===== src/rtl/avg_level_monitor.sv =====
// avg_level_monitor
//   Classifies each (sync, average) result from the step-average stage
//   against signed high/low thresholds. Hysteresis plus DEBOUNCE-sample
//   qualification decides the reported level. Each level change produces a
//   rise/fall event, held in a one-deep buffer behind a valid/ready handshake.
//
// Ports
//   clk        single clock, posedge
//   reset      synchronous, active-low
//   sync       strobe: average is valid this cycle
//   average    signed window average
//   thr_high   signed rise threshold (used on sync cycles only)
//   thr_low    signed fall threshold (used on sync cycles only)
//   level      debounced level, 1 = high
//   evt_valid  event pending
//   evt_ready  consumer accepts the pending event
//   evt_rise   1 = rise event, 0 = fall event
//   evt_value  average that completed the transition
//   overflow   sticky, set when an event is dropped on a full buffer
//   evt_time   sync count at the event (AVG_LEVEL_TIMESTAMP_EN only)
//
// Build option
//   AVG_LEVEL_TIMESTAMP_EN : adds a free-running sync counter and evt_time.
//
// States
//   LOW     | level low, waiting for an average above thr_high
//   RISING  | counting consecutive averages above thr_high
//   HIGH    | level high, waiting for an average below thr_low
//   FALLING | counting consecutive averages below thr_low

module avg_level_monitor #(
  parameter int WIDTH    = 8,
  parameter int DEBOUNCE = 3,
  parameter int TS_WIDTH = 16
) (
  input  logic                    clk,
  input  logic                    reset,
  input  logic                    sync,
  input  logic signed [WIDTH-1:0] average,
  input  logic signed [WIDTH-1:0] thr_high,
  input  logic signed [WIDTH-1:0] thr_low,
  output logic                    level,
  output logic                    evt_valid,
  input  logic                    evt_ready,
  output logic                    evt_rise,
  output logic signed [WIDTH-1:0] evt_value,
  output logic                    overflow
`ifdef AVG_LEVEL_TIMESTAMP_EN
  ,
  output logic [TS_WIDTH-1:0]     evt_time
`endif
);

  localparam int CNT_W = $clog2(DEBOUNCE + 1);
  localparam logic [CNT_W-1:0] DEB_C = CNT_W'(DEBOUNCE);

  if (DEBOUNCE < 1 || TS_WIDTH < 1) begin : g_bad_param
    $error("avg_level_monitor: DEBOUNCE and TS_WIDTH must be >= 1");
  end

  typedef enum logic [1:0] {LOW, RISING, HIGH, FALLING} state_t;

  state_t           state;
  logic [CNT_W-1:0] cnt;
  logic [CNT_W-1:0] cnt_inc;
  logic             above;
  logic             below;
  logic             new_evt;
  logic             new_rise;

  assign above   = average > thr_high;
  assign below   = average < thr_low;
  assign cnt_inc = cnt + CNT_W'(1);

  // An event fires on the sync that completes a transition; with
  // DEBOUNCE==1 that is the first qualifying sample out of LOW/HIGH.
  always_comb begin
    new_evt  = 1'b0;
    new_rise = 1'b0;
    if (sync) begin
      case (state)
        LOW:     if (above && DEBOUNCE == 1) begin
                   new_evt  = 1'b1;
                   new_rise = 1'b1;
                 end
        RISING:  if (above && cnt_inc == DEB_C) begin
                   new_evt  = 1'b1;
                   new_rise = 1'b1;
                 end
        HIGH:    if (below && DEBOUNCE == 1) new_evt = 1'b1;
        FALLING: if (below && cnt_inc == DEB_C) new_evt = 1'b1;
        default: ;
      endcase
    end
  end

`ifdef AVG_LEVEL_TIMESTAMP_EN
  logic [TS_WIDTH-1:0] ts_cnt;
`endif

  always_ff @(posedge clk) begin
    if (!reset) begin
      state     <= LOW;
      cnt       <= '0;
      level     <= 1'b0;
      evt_valid <= 1'b0;
      evt_rise  <= 1'b0;
      evt_value <= '0;
      overflow  <= 1'b0;
`ifdef AVG_LEVEL_TIMESTAMP_EN
      ts_cnt    <= '0;
      evt_time  <= '0;
`endif
    end else begin
      if (sync) begin
`ifdef AVG_LEVEL_TIMESTAMP_EN
        ts_cnt <= ts_cnt + TS_WIDTH'(1);
`endif
        case (state)
          LOW: if (above) begin
            if (DEBOUNCE == 1) begin
              state <= HIGH;
              level <= 1'b1;
            end else begin
              state <= RISING;
              cnt   <= CNT_W'(1);
            end
          end
          RISING: if (above) begin
            if (cnt_inc == DEB_C) begin
              state <= HIGH;
              cnt   <= '0;
              level <= 1'b1;
            end else begin
              cnt <= cnt_inc;
            end
          end else begin
            state <= LOW;
            cnt   <= '0;
          end
          HIGH: if (below) begin
            if (DEBOUNCE == 1) begin
              state <= LOW;
              level <= 1'b0;
            end else begin
              state <= FALLING;
              cnt   <= CNT_W'(1);
            end
          end
          FALLING: if (below) begin
            if (cnt_inc == DEB_C) begin
              state <= LOW;
              cnt   <= '0;
              level <= 1'b0;
            end else begin
              cnt <= cnt_inc;
            end
          end else begin
            state <= HIGH;
            cnt   <= '0;
          end
          default: begin
            state <= LOW;
            cnt   <= '0;
            level <= 1'b0;
          end
        endcase
      end

      // One-deep event buffer: a new event loads when the buffer is empty
      // or being drained this cycle; otherwise it is dropped and flagged.
      if (new_evt) begin
        if (!evt_valid || evt_ready) begin
          evt_valid <= 1'b1;
          evt_rise  <= new_rise;
          evt_value <= average;
`ifdef AVG_LEVEL_TIMESTAMP_EN
          evt_time  <= ts_cnt;
`endif
        end else begin
          overflow <= 1'b1;
        end
      end else if (evt_valid && evt_ready) begin
        evt_valid <= 1'b0;
      end
    end
  end

endmodule

===== config.mk =====
export PLATFORM = asap7
export DESIGN_NAME = avg_level_monitor
export DESIGN_NICKNAME = d
export VERILOG_FILES = /design/src/rtl/avg_level_monitor.sv
export SDC_FILE = /design/constraint.sdc
export NUM_CORES = 1
export LEC_CHECK = 0
export BUFFER_PORTS_ARGS = -buffer_cell BUFx2_ASAP7_75t_R
export CAP_MARGIN = 15
export CELL_PAD_IN_SITES_DETAIL_PLACEMENT = 2
export CELL_PAD_IN_SITES_GLOBAL_PLACEMENT = 2
export CORE_ASPECT_RATIO = 1.75
export CORE_MARGIN = 2
export CORE_UTILIZATION = 31
export CORNER = TC
export DETAILED_ROUTE_END_ITERATION = 16
export MAX_ROUTING_LAYER = M5
export PLACE_DENSITY = 0.77
export SYNTH_ARGS = -nofsm -noshare
export SYNTH_HDL_FRONTEND = slang
export SYNTH_SLANG_ARGS = --single-unit

===== constraint.sdc =====
# times in ps, capacitances in fF
create_clock -name clk -period 420 [get_ports clk]
set_input_delay 105 -clock clk [delete_from_list [all_inputs] [get_ports clk]]
set_output_delay 105 -clock clk [all_outputs]
set_load 1 [all_outputs]

==> impl_metrics.csv, run 1 <==
group,metric,value,unit
run_status,status,"complete, no violations",
sta,finalHoldViolCount,0,
final_layout,layout-drive-gt1-share,0.480,
floorplan,fp-row-count,35,
clock_tree,clk_pin_slew,26,ps
sta,fin_crit,355,ps
setup_path,critPathCaptureType,"register",
clock_tree,h-tree-depth,1,
synthesis,syn_nets,164,
final_layout,fin_nets,207,
synthesis,synth-seq-area-share,0.283,
final_layout,areaGrowthSynthToFinish,29.1,%
final_layout,utilization,0.413,
sta,rsz0062_at_grt,"no",
clock_tree,clkLatencyLatePin,43,ps
drt,routed_wl,437,um
floorplan,dieArea,130,um2
sta,setup_viol,0,
setup_path,crit_required,460,ps
synthesis,avgSynthCellArea,0.121,um2
synthesis,ys_warn_count,1,
place,globalplace.congestion,0.526,
drt,drc_errors,0,
sta,timing.fmax,2810,MHz
synthesis,synth.distinct_cells,32,
final_layout,final_common_cell,"BUFx2",
synthesis,synthesis.area,16.5,um2
sta,relSlewSlack,0.828,
floorplan,die_w,9.52,um
hold_path,hp-class,"register to register",
run,drv_cap,0,
clock_tree,cts_tree,"done",
setup_path,arrival,396,ps
sta,fin_tns_setup,0,ps
clock_tree,numCtsBuffers,3,
setup_path,timing_worst_setup_path_type,"input port to register",
clock_tree,cts_buffer_depth,2,
synthesis,synthCells,136,
pwr,total_leakage_power,0.0175,uW
floorplan,initial_core_util,0.320,
grt,grt-ovfl-total,0,
setup_path,critPathMaxFanout,10,
grt,grt_pass1_wl,680,um
sta,period_share,0.846,
setup_path,max_stage_delay,45,ps
floorplan,fp.dieH,13.7,um
sta,worst_clock_skew,2.74,ps
sta,slew_viol_final,0,
place,port_buffers,39,
drt,drt_pass1_iterations,2,
final_layout,stdcell_count,247,
drt,vias,1281,
drt,via_per_inst,5.19,
setup_path,worstPathCellList,"BUFx2, XOR2x2, AO211x2, OR5x1, OAI21x1, AO211x2, AO221x1, BUFx3, NAND2x1, OA211x2",
place,hpwl,391,um
synthesis,synth-seq-cells,16,
floorplan,core_area,51.5,um2
drt,ant_nets,0,
grt,grt_usage,0.0552,
grt,grt_max_degree,18,
final_layout,diodes,0,
clock_tree,cts-root-buf,"BUFx2",
floorplan,io_pins,40,
clock_tree,ctsResizeCount,0,
clock_tree,cts_setup_buffers,0,
place,placed_cells,244,
setup_path,critPathSlowestCell,"OR5x1",
setup_path,cp-start-kind,"input port",
pwr,peakVddDrop,0.00244,V
clock_tree,cts_sinks,16,
final_layout,layout_common_cells,"BUFx2, INVx1, NAND2x1, DFFHQNx1, OA211x2",
sta,tightest_slew,54.9,ps
pwr,power.density,4570,mW/mm2
grt,grt_pass1_vias,1484,
drt,drt_iter0_drc,16,
clock_tree,hold_buffers,0,
setup_path,cp_common_cell,"AO211x2",
drt,wl_per_cell,1.77,um
[registers in the layout, indices dropped and copies added (netlist names)]
name / cells
level: 1
state: 2
evt_rise: 1
overflow: 1
evt_valid: 1
evt_value: 8
cnt: 2
[cells in the mapped netlist (all sizes together)]
cell type	number	area [um2]
AOI22	1	0.146
OR3	4	0.350
OA211	13	1.52
OA22	2	0.292
AND3	2	0.175
AO22	2	0.262
AO32	1	0.117
NOR2	1	0.0875
AND4	1	0.102
OR5	1	0.117
INV	30	1.31
AO21	4	0.350
MAJ	2	0.262
AOI221	1	0.204
AND5	2	0.233
NAND3	1	0.160
XOR2	5	0.802
AO221	2	0.292
AOI21	2	0.233
BUF	3	0.481
AND2	3	0.262
OAI22	1	0.146
OR2	5	0.437
OA21	4	0.408
AO211	2	0.467
NAND2	18	1.63
DFFHQN	16	4.67
XNOR2	4	0.642
OAI21	3	0.350
[layer usage]
| metal | share of wire | wire, um | GRT usage | vias to the layer above |
|---|---|---|---|---|
| M4 | 0.073 | 32 | 0.0196 | 27 |
| M3 | 0.54 | 237 | 0.100 | 47 |
| M5 | 0.094 | 41 | 0.0264 | 0 |
| M6 | 0 | 0 | - | 0 |
| M2 | 0.28 | 124 | 0.0585 | 663 |
| M7 | 0 | 0 | - | - |
| M1 | - | - | - | 544 |
[cells by family (layout without fill, tap and decap cells)]
| family | Yosys count | count (layout) | share of synthesized area |
|---|---|---|---|
| adders and majority gates | 2 | 2 | 0.0159 |
| DFF | 16 | 16 | 0.283 |
| AOI/OAI and AO/OA | 38 | 38 | 0.290 |
| buffers and inverters | 33 | 74 | 0.109 |
| xor gates and xnor gates | 9 | 9 | 0.0875 |
| and+or+nand+nor | 38 | 38 | 0.216 |
[final cells by class]
cell class,instances,area [um2]
timing repair buffer,41,3.02
sequential,16,4.67
multi-input combinational,87,10.0
inverter,30,1.31
fill,367,30.2
clock buffer,3,0.219
tap,70,2.04
[path summary, 6_finish.rpt]
| path | slack [ps] | cells past startpoint | endpoint | start |
|---|---|---|---|---|
| setup / recovery | 65 | 10 | evt_value[7] | average[3] |
| hold / removal | 67 | 2 | evt_rise | evt_rise |
| setup reg to reg | 135 | 7 | evt_value[5] | state[0] |
| hold reg to reg | 67 | 2 | evt_rise | evt_rise |
[report_power, final]
group	internal [uW]	switching (uW)
clock	7.44	13.5
sequential	46.3	1.45
combinational	14.8	13.7
total	68.6	28.7
[critical path: cells and delay by family]
kind                   cells  cell delay (ps)
AO/OA/AOI/OAI              5              147
XOR/XNOR                   1               30
buffers and inverters      2               56
AND/OR/NAND/NOR            2               56
[metrics by stage]
stage	hold WS (ps)	total power [uW]	worst slack [ps]	cell area (um2)
floorplan	63.1	69.3	51.1	16.5
global placement	65.8	77.9	24.6	21.1
detailed placement	67.4	78.5	16.9	21.1
CTS	67.8	98.2	64.5	21.3
global route	69.8	101	60.4	21.3
finish	67.4	97.3	64.6	21.3
(Power assumes the default switching activity.)
==> inputs of run 2 (changes only) <==
--- a/config.mk
+++ b/config.mk
@@ -11,11 +11,11 @@
 export CELL_PAD_IN_SITES_GLOBAL_PLACEMENT = 2
 export CORE_ASPECT_RATIO = 1.75
 export CORE_MARGIN = 2
-export CORE_UTILIZATION = 31
+export CORE_UTILIZATION = 28
 export CORNER = TC
 export DETAILED_ROUTE_END_ITERATION = 16
 export MAX_ROUTING_LAYER = M5
-export PLACE_DENSITY = 0.77
+export PLACE_DENSITY = 0.73
 export SYNTH_ARGS = -nofsm -noshare
 export SYNTH_HDL_FRONTEND = slang
 export SYNTH_SLANG_ARGS = --single-unit
==> constraint.sdc (replaced) <==
# times in ps, capacitances in fF
create_clock -name clk -period 300 [get_ports clk]
set_input_delay 75 -clock clk [delete_from_list [all_inputs] [get_ports clk]]
set_output_delay 75 -clock clk [all_outputs]
set_load 1 [all_outputs]
==> run 2 against run 1 <==
Via count up 7.7%. Largest cell class unchanged. The flow now finishes with violations (setup timing). Combinational power up 82%. Final cell count up 9.7%. Clock skew up 0.82 ps. Global-route usage up 0.42 points. Wire length up 14%.
==> impl_metrics.csv, run 2 (synthesis results as in run 1) <==
group,metric,value,unit
run_status,status,"finished, violations left",
run_status,violations,"setup timing",
place,placed_area,22.8,um2
clock_tree,cts_buffer_depth,2,
floorplan,die_w,9.80,um
clock_tree,clkLatencyLatePin,44,ps
setup_path,r2r_slack,38,ps
hold_path,worstHoldStart,"evt_ready",
pwr,power.total,148,uW
final_layout,fin_nets,227,
clock_tree,h-tree-depth,1,
setup_path,critPathSlowestCell,"AO221x2",
sta,timing.fmax,3320,MHz
final_layout,regMostFlops,"evt_value",
hold_path,hold_depth,3,
setup_path,cp-start-kind,"input port",
pwr,peakVddDrop,0.00271,V
final_layout,reg_top3,"evt_value x8, cnt x2, state x2",
pwr,intPower,105,uW
pwr,p_switching,43.0,uW
sta,worst_slack,-0.910,ps
final_layout,diodes,0,
setup_path,critPathCaptureType,"register",
drt,drt_pass1_iterations,2,
pwr,power.density,6100,mW/mm2
drt,routed_wl,500,um
pwr,total_leakage_power,0.0224,uW
clock_tree,cts_tree,"done",
final_layout,stdcell_area,24.3,um2
sta,tightest_slew,54.1,ps
grt,grt_usage,0.0594,
floorplan,io_pins,40,
run,drv_cap,0,
final_layout,layout_common_cells,"BUFx2, INVx1, BUFx3, DFFHQNx1, NAND2x1",
sta,slew_viol_final,0,
floorplan,initial_core_util,0.289,
clock_tree,cts-root-buf,"BUFx2",
setup_path,arrival,333,ps
final_layout,final_common_cell,"BUFx2",
setup_path,regToRegStartpoint,"state[0]",
pwr,p_seq_frac,0.448,
pwr,power.share.clock,0.201,
setup_path,r2r_end,"evt_value[1]",
sta,rsz0062_at_grt,"yes",
floorplan,fp.dieH,14.2,um
drt,via_per_inst,5.09,
setup_path,max_stage_delay,43,ps
clock_tree,clk_pin_slew,28,ps
setup_path,r2r_cells,7,
pwr,power_frac_comb,0.351,
setup_path,critPathMaxFanout,6,
drt,drc_errors,0,
final_layout,largest_reg_flops,8,
setup_path,crit_required,332,ps
setup_path,worstPathCellList,"BUFx3, INVx2, OA211x2, OA22x2, OR3x1, AO211x2, AO221x2, BUFx6f, NAND2x1, OA211x2",
grt,grt_pass1_vias,1569,
floorplan,fp-row-count,37,
floorplan,dieArea,139,um2
sta,finalHoldViolCount,0,
sta,relSlewSlack,0.831,
grt,grt_max_degree,18,
sta,fin_crit,301,ps
hold_path,hold_path_end,"evt_valid",
final_layout,areaGrowthSynthToFinish,47.3,%
drt,wl_per_cell,1.85,um
place,globalplace.congestion,0.541,
final_layout,layout-drive-gt1-share,0.584,
floorplan,core_area,57.2,um2
sta,period_share,1.00,
clock_tree,numCtsBuffers,3,
place,port_buffers,39,
grt,grt_pass1_wl,786,um
clock_tree,cts_sinks,16,
sta,worst_clock_skew,3.56,ps
grt,grt-ovfl-total,0,
setup_path,timing_worst_setup_path_type,"input port to register",
clock_tree,hold_buffers,0,
setup_path,cp_common_cell,"OA211x2",
drt,ant_nets,0,
pwr,swShare,0.290,
hold_path,hp-class,"input port to register",
sta,setup_viol,6,
drt,drt_iter0_drc,8,
drt,vias,1379,
final_layout,n_fill_cell,391,
place,hpwl,434,um
==> run 2: cell types whose count changed in the layout (fill, tap and decap cells not counted), sizes merged <==
cell  change
BUF      +20
==> run 2: metrics by stage <==
step	setup WS, ps	hold WS [ps]	utilization	std cells	TNS, ps
2_1_floorplan	-38.4	63.8	-	136	-328
3_3_place_gp	-53.2	66.5	0.399	265	-779
3_5_place_dp	-61.7	68.0	0.399	265	-862
4_1_cts	-1.92	56.1	0.422	271	-1.92
5_1_grt	-5.10	54.2	0.425	271	-32.7
6_report	-0.910	57.2	0.425	271	-3.54
==> run 2: worst max path at each step <==
stage | from | end | slack, ps | cells after the start
after floorplan | thr_high[3] | evt_value[6] | -38 | 10
after global placement | average[4] | evt_value[2] | -53 | 10
after detailed placement | average[5] | evt_value[2] | -62 | 11
after CTS | average[3] | evt_value[2] | -2 | 10
after global routing | average[3] | evt_value[2] | -5 | 10
final | average[0] | evt_value[1] | -0.9 | 10
==> run 2: worst max-delay path, delay by kind of cell <==
family | cells | cell delay (ps)
AOI/OAI and AO/OA | 5 | 161
buffers and inverters | 3 | 48
and+or+nand+nor | 2 | 47
==> run 2: area by class of cell <==
class / instances / area, um2 / share of cell area
Multi-Input combinational cell: 87 / 10.2 / 0.422
Timing Repair Buffer: 61 / 5.61 / 0.231
Sequential cell: 16 / 4.67 / 0.192
Tap cell: 74 / 2.16 / 0.0888
Inverter: 30 / 1.40 / 0.0576
Clock buffer: 3 / 0.219 / 0.00900
==> run 2: per-layer routing <==
metal  vias to the layer above  track usage  wire length, um
M2                         722       0.0644              143
M4                          16       0.0333               62
M1                         584            -                -
M6                           0            -                0
M5                           0       0.0171               22
M3                          57        0.107              272
M7                           -            -                0
==> run 2: power by group through the flow <==
stage	sequential [uW]	clock, uW	combinational, uW
2_1_floorplan	69.2	0	27.8
3_3_place_gp	69.0	0	46.1
3_5_place_dp	69.1	0	47.2
4_1_cts	66.3	30.8	51.7
5_1_grt	66.4	33.2	54.2
6_report	66.4	29.8	52.0
==> run 2: timing repair <==
item                       4_1_cts  5_1_grt
cloned                           1        0
pin swaps                       11       15
setup buffers                    2        0
setup endpoints to repair       10       10
resized for setup               24        6
==> inputs of run 3 (changes only) <==
--- a/config.mk
+++ b/config.mk
@@ -10,7 +10,7 @@
 export CELL_PAD_IN_SITES_DETAIL_PLACEMENT = 2
 export CELL_PAD_IN_SITES_GLOBAL_PLACEMENT = 2
 export CORE_ASPECT_RATIO = 1.75
-export CORE_MARGIN = 2
+export CORE_MARGIN = 1.2
 export CORE_UTILIZATION = 28
 export CORNER = TC
 export DETAILED_ROUTE_END_ITERATION = 16
==> run 3 against run 2 <==
The run still ends with setup timing unresolved. Global-route usage rose by 1.2 points. Final cell count rose by 0.74%. Sequential cell count did not move. Clock power barely moved. Setup slack got worse by 2.5 ps. Sequential power barely moved. Sequential share of layout area fell by 0.29 points. Die area fell by 26%. Non-clock buffer count rose by 2. Final area rose by 1.6%. Combinational power rose by 1%. Highest routed layer unchanged.
==> impl_metrics.csv, run 3 (synthesis results as in run 1) <==
group,metric,value,unit
run_status,status,"finished, violations left",
run_status,violations,"setup timing",
floorplan,die_w,8.20,um
final_layout,reg_top3,"evt_value x8, cnt x2, state x2",
setup_path,r2r_cells,7,
final_layout,final_common_cell,"BUFx2",
pwr,power.density,6020,mW/mm2
clock_tree,cts_sinks,16,
clock_tree,numCtsBuffers,3,
floorplan,fp.dieH,12.6,um
setup_path,r2r_slack,36,ps
sta,timing.fmax,3300,MHz
sta,rsz0062_at_grt,"yes",
clock_tree,cts-root-buf,"BUFx2",
setup_path,arrival,343,ps
floorplan,core_area,57.2,um2
drt,drt_iter0_drc,31,
drt,vias,1382,
hold_path,hold_path_end,"evt_valid",
setup_path,cp_num_buf_inv,2,
sta,worst_slack,-3.41,ps
drt,via_per_inst,5.06,
floorplan,fp-row-count,37,
floorplan,initial_core_util,0.289,
sta,slew_viol_final,0,
drt,routed_wl,443,um
sta,worst_clock_skew,3.78,ps
setup_path,critPathTopFamily,"compound AO/OA/AOI/OAI gates",
setup_path,critPathSlowestCell,"OR5x1",
setup_path,worstPathCellList,"BUFx12f, XOR2x2, AO211x2, OR5x1, OAI21x1, AO211x2, AO221x2, BUFx6f, NAND2x1, OA211x2",
drt,drc_errors,0,
drt,wl_per_cell,1.62,um
place,globalplace.congestion,0.532,
setup_path,critPathCaptureType,"register",
final_layout,layout_common_cells,"BUFx2, INVx1, BUFx3, DFFHQNx1, OA211x2",
place,hpwl,391,um
setup_path,cp_common_cell,"AO211x2",
place,port_buffers,39,
final_layout,regMostFlops,"evt_value",
sta,period_share,1.01,
setup_path,crit_required,339,ps
hold_path,hold_depth,3,
pwr,power.total,149,uW
setup_path,regToRegStartpoint,"state[0]",
sta,fin_crit,303,ps
final_layout,layout-drive-gt1-share,0.603,
grt,grt_max_degree,18,
grt,grt_pass1_vias,1572,
floorplan,io_pins,40,
clock_tree,cts_tree,"done",
clock_tree,clkLatencyLatePin,44,ps
final_layout,largest_reg_flops,8,
setup_path,critPathMaxFanout,6,
clock_tree,h-tree-depth,1,
drt,ant_nets,0,
grt,grt_usage,0.0711,
final_layout,fin_nets,229,
final_layout,diodes,0,
sta,relSlewSlack,0.832,
setup_path,max_stage_delay,49,ps
setup_path,r2r_end,"evt_value[4]",
sta,setup_viol,7,
hold_path,hp-class,"input port to register",
sta,finalHoldViolCount,0,
run,drv_cap,0,
grt,grt_pass1_wl,726,um
drt,drt_pass1_iterations,2,
floorplan,dieArea,103,um2
sta,tightest_slew,53.7,ps
final_layout,areaGrowthSynthToFinish,49.6,%
pwr,peakVddDrop,0.00223,V
grt,grt-ovfl-total,0,
sta,fin_tns_setup,-13.0,ps
clock_tree,clk_pin_slew,28,ps
hold_path,worstHoldStart,"evt_ready",
clock_tree,cts_buffer_depth,2,
setup_path,cp-start-kind,"input port",
pwr,total_leakage_power,0.0230,uW
setup_path,timing_worst_setup_path_type,"input port to register",
==> run 3: metal layers <==
layer  track usage  wire, um
M3           0.137       257
M4          0.0191        28
M6               -         0
M7               -         0
M5          0.0157        11
M2          0.0870       146
==> run 3: layout make-up <==
type | count | area, um2
Fill cell | 381 | 32.5
Timing Repair Buffer | 63 | 5.86
Sequential cell | 16 | 4.67
Multi-Input combinational cell | 87 | 10.4
Inverter | 30 | 1.41
Tap cell | 74 | 2.16
Clock buffer | 3 | 0.219
==> run 3: power breakdown <==
| group | leakage, uW | switching [uW] | total (uW) | internal, uW |
|---|---|---|---|---|
| Combinational | 0.0192 | 22.3 | 52.6 | 30.3 |
| Sequential | 0.00351 | 1.49 | 66.3 | 64.8 |
| Clock | 0.000205 | 19.1 | 29.6 | 10.4 |
| Total | 0.0230 | 42.9 | 149 | 106 |
==> run 3: metrics by stage <==
stage / cell area (um2) / setup slack, ps / std cells / hold WS, ps / util
after detailed placement: 23.0 / -60.4 / 267 / 67.0 / 0.402
after global routing: 24.7 / -6.90 / 273 / 57.4 / 0.432
final: 24.7 / -3.41 / 273 / 57.6 / 0.432
after global placement: 23.0 / -53.5 / 267 / 66.7 / 0.402
after CTS: 24.1 / -2.38 / 272 / 57.9 / 0.422
after floorplan: 16.5 / -38.4 / 136 / 63.8 / -
==> run 3: worst reg2reg max path: stages, from the launching register on <==
cell	delay, ps
DFFHQNx1	58
INVx1	27
NAND2x1	19
OR3x1	35
AO221x2	46
BUFx6f	27
NAND2x1	14
OA211x2	27
==> run 3: what timing repair did <==
action / CTS / global route
pin swaps: 11 / 19
cloned: 1 / 0
gates resized for setup: 23 / 11
hold buffers: 0 / 0
setup buffers: 1 / 1
endpoints found under the setup margin: 10 / 10
==> run 3: worst max-delay path by stage <==
stage | startpoint | to | slack, ps | cells past startpoint
2_1_floorplan | thr_high[3] | evt_value[6] | -38 | 10
3_3_place_gp | average[5] | evt_value[4] | -53 | 11
3_5_place_dp | average[5] | evt_value[3] | -60 | 11
4_1_cts | average[4] | state[1] | -2 | 10
5_1_grt | average[3] | evt_value[5] | -7 | 10
6_report | average[3] | evt_value[4] | -3 | 10
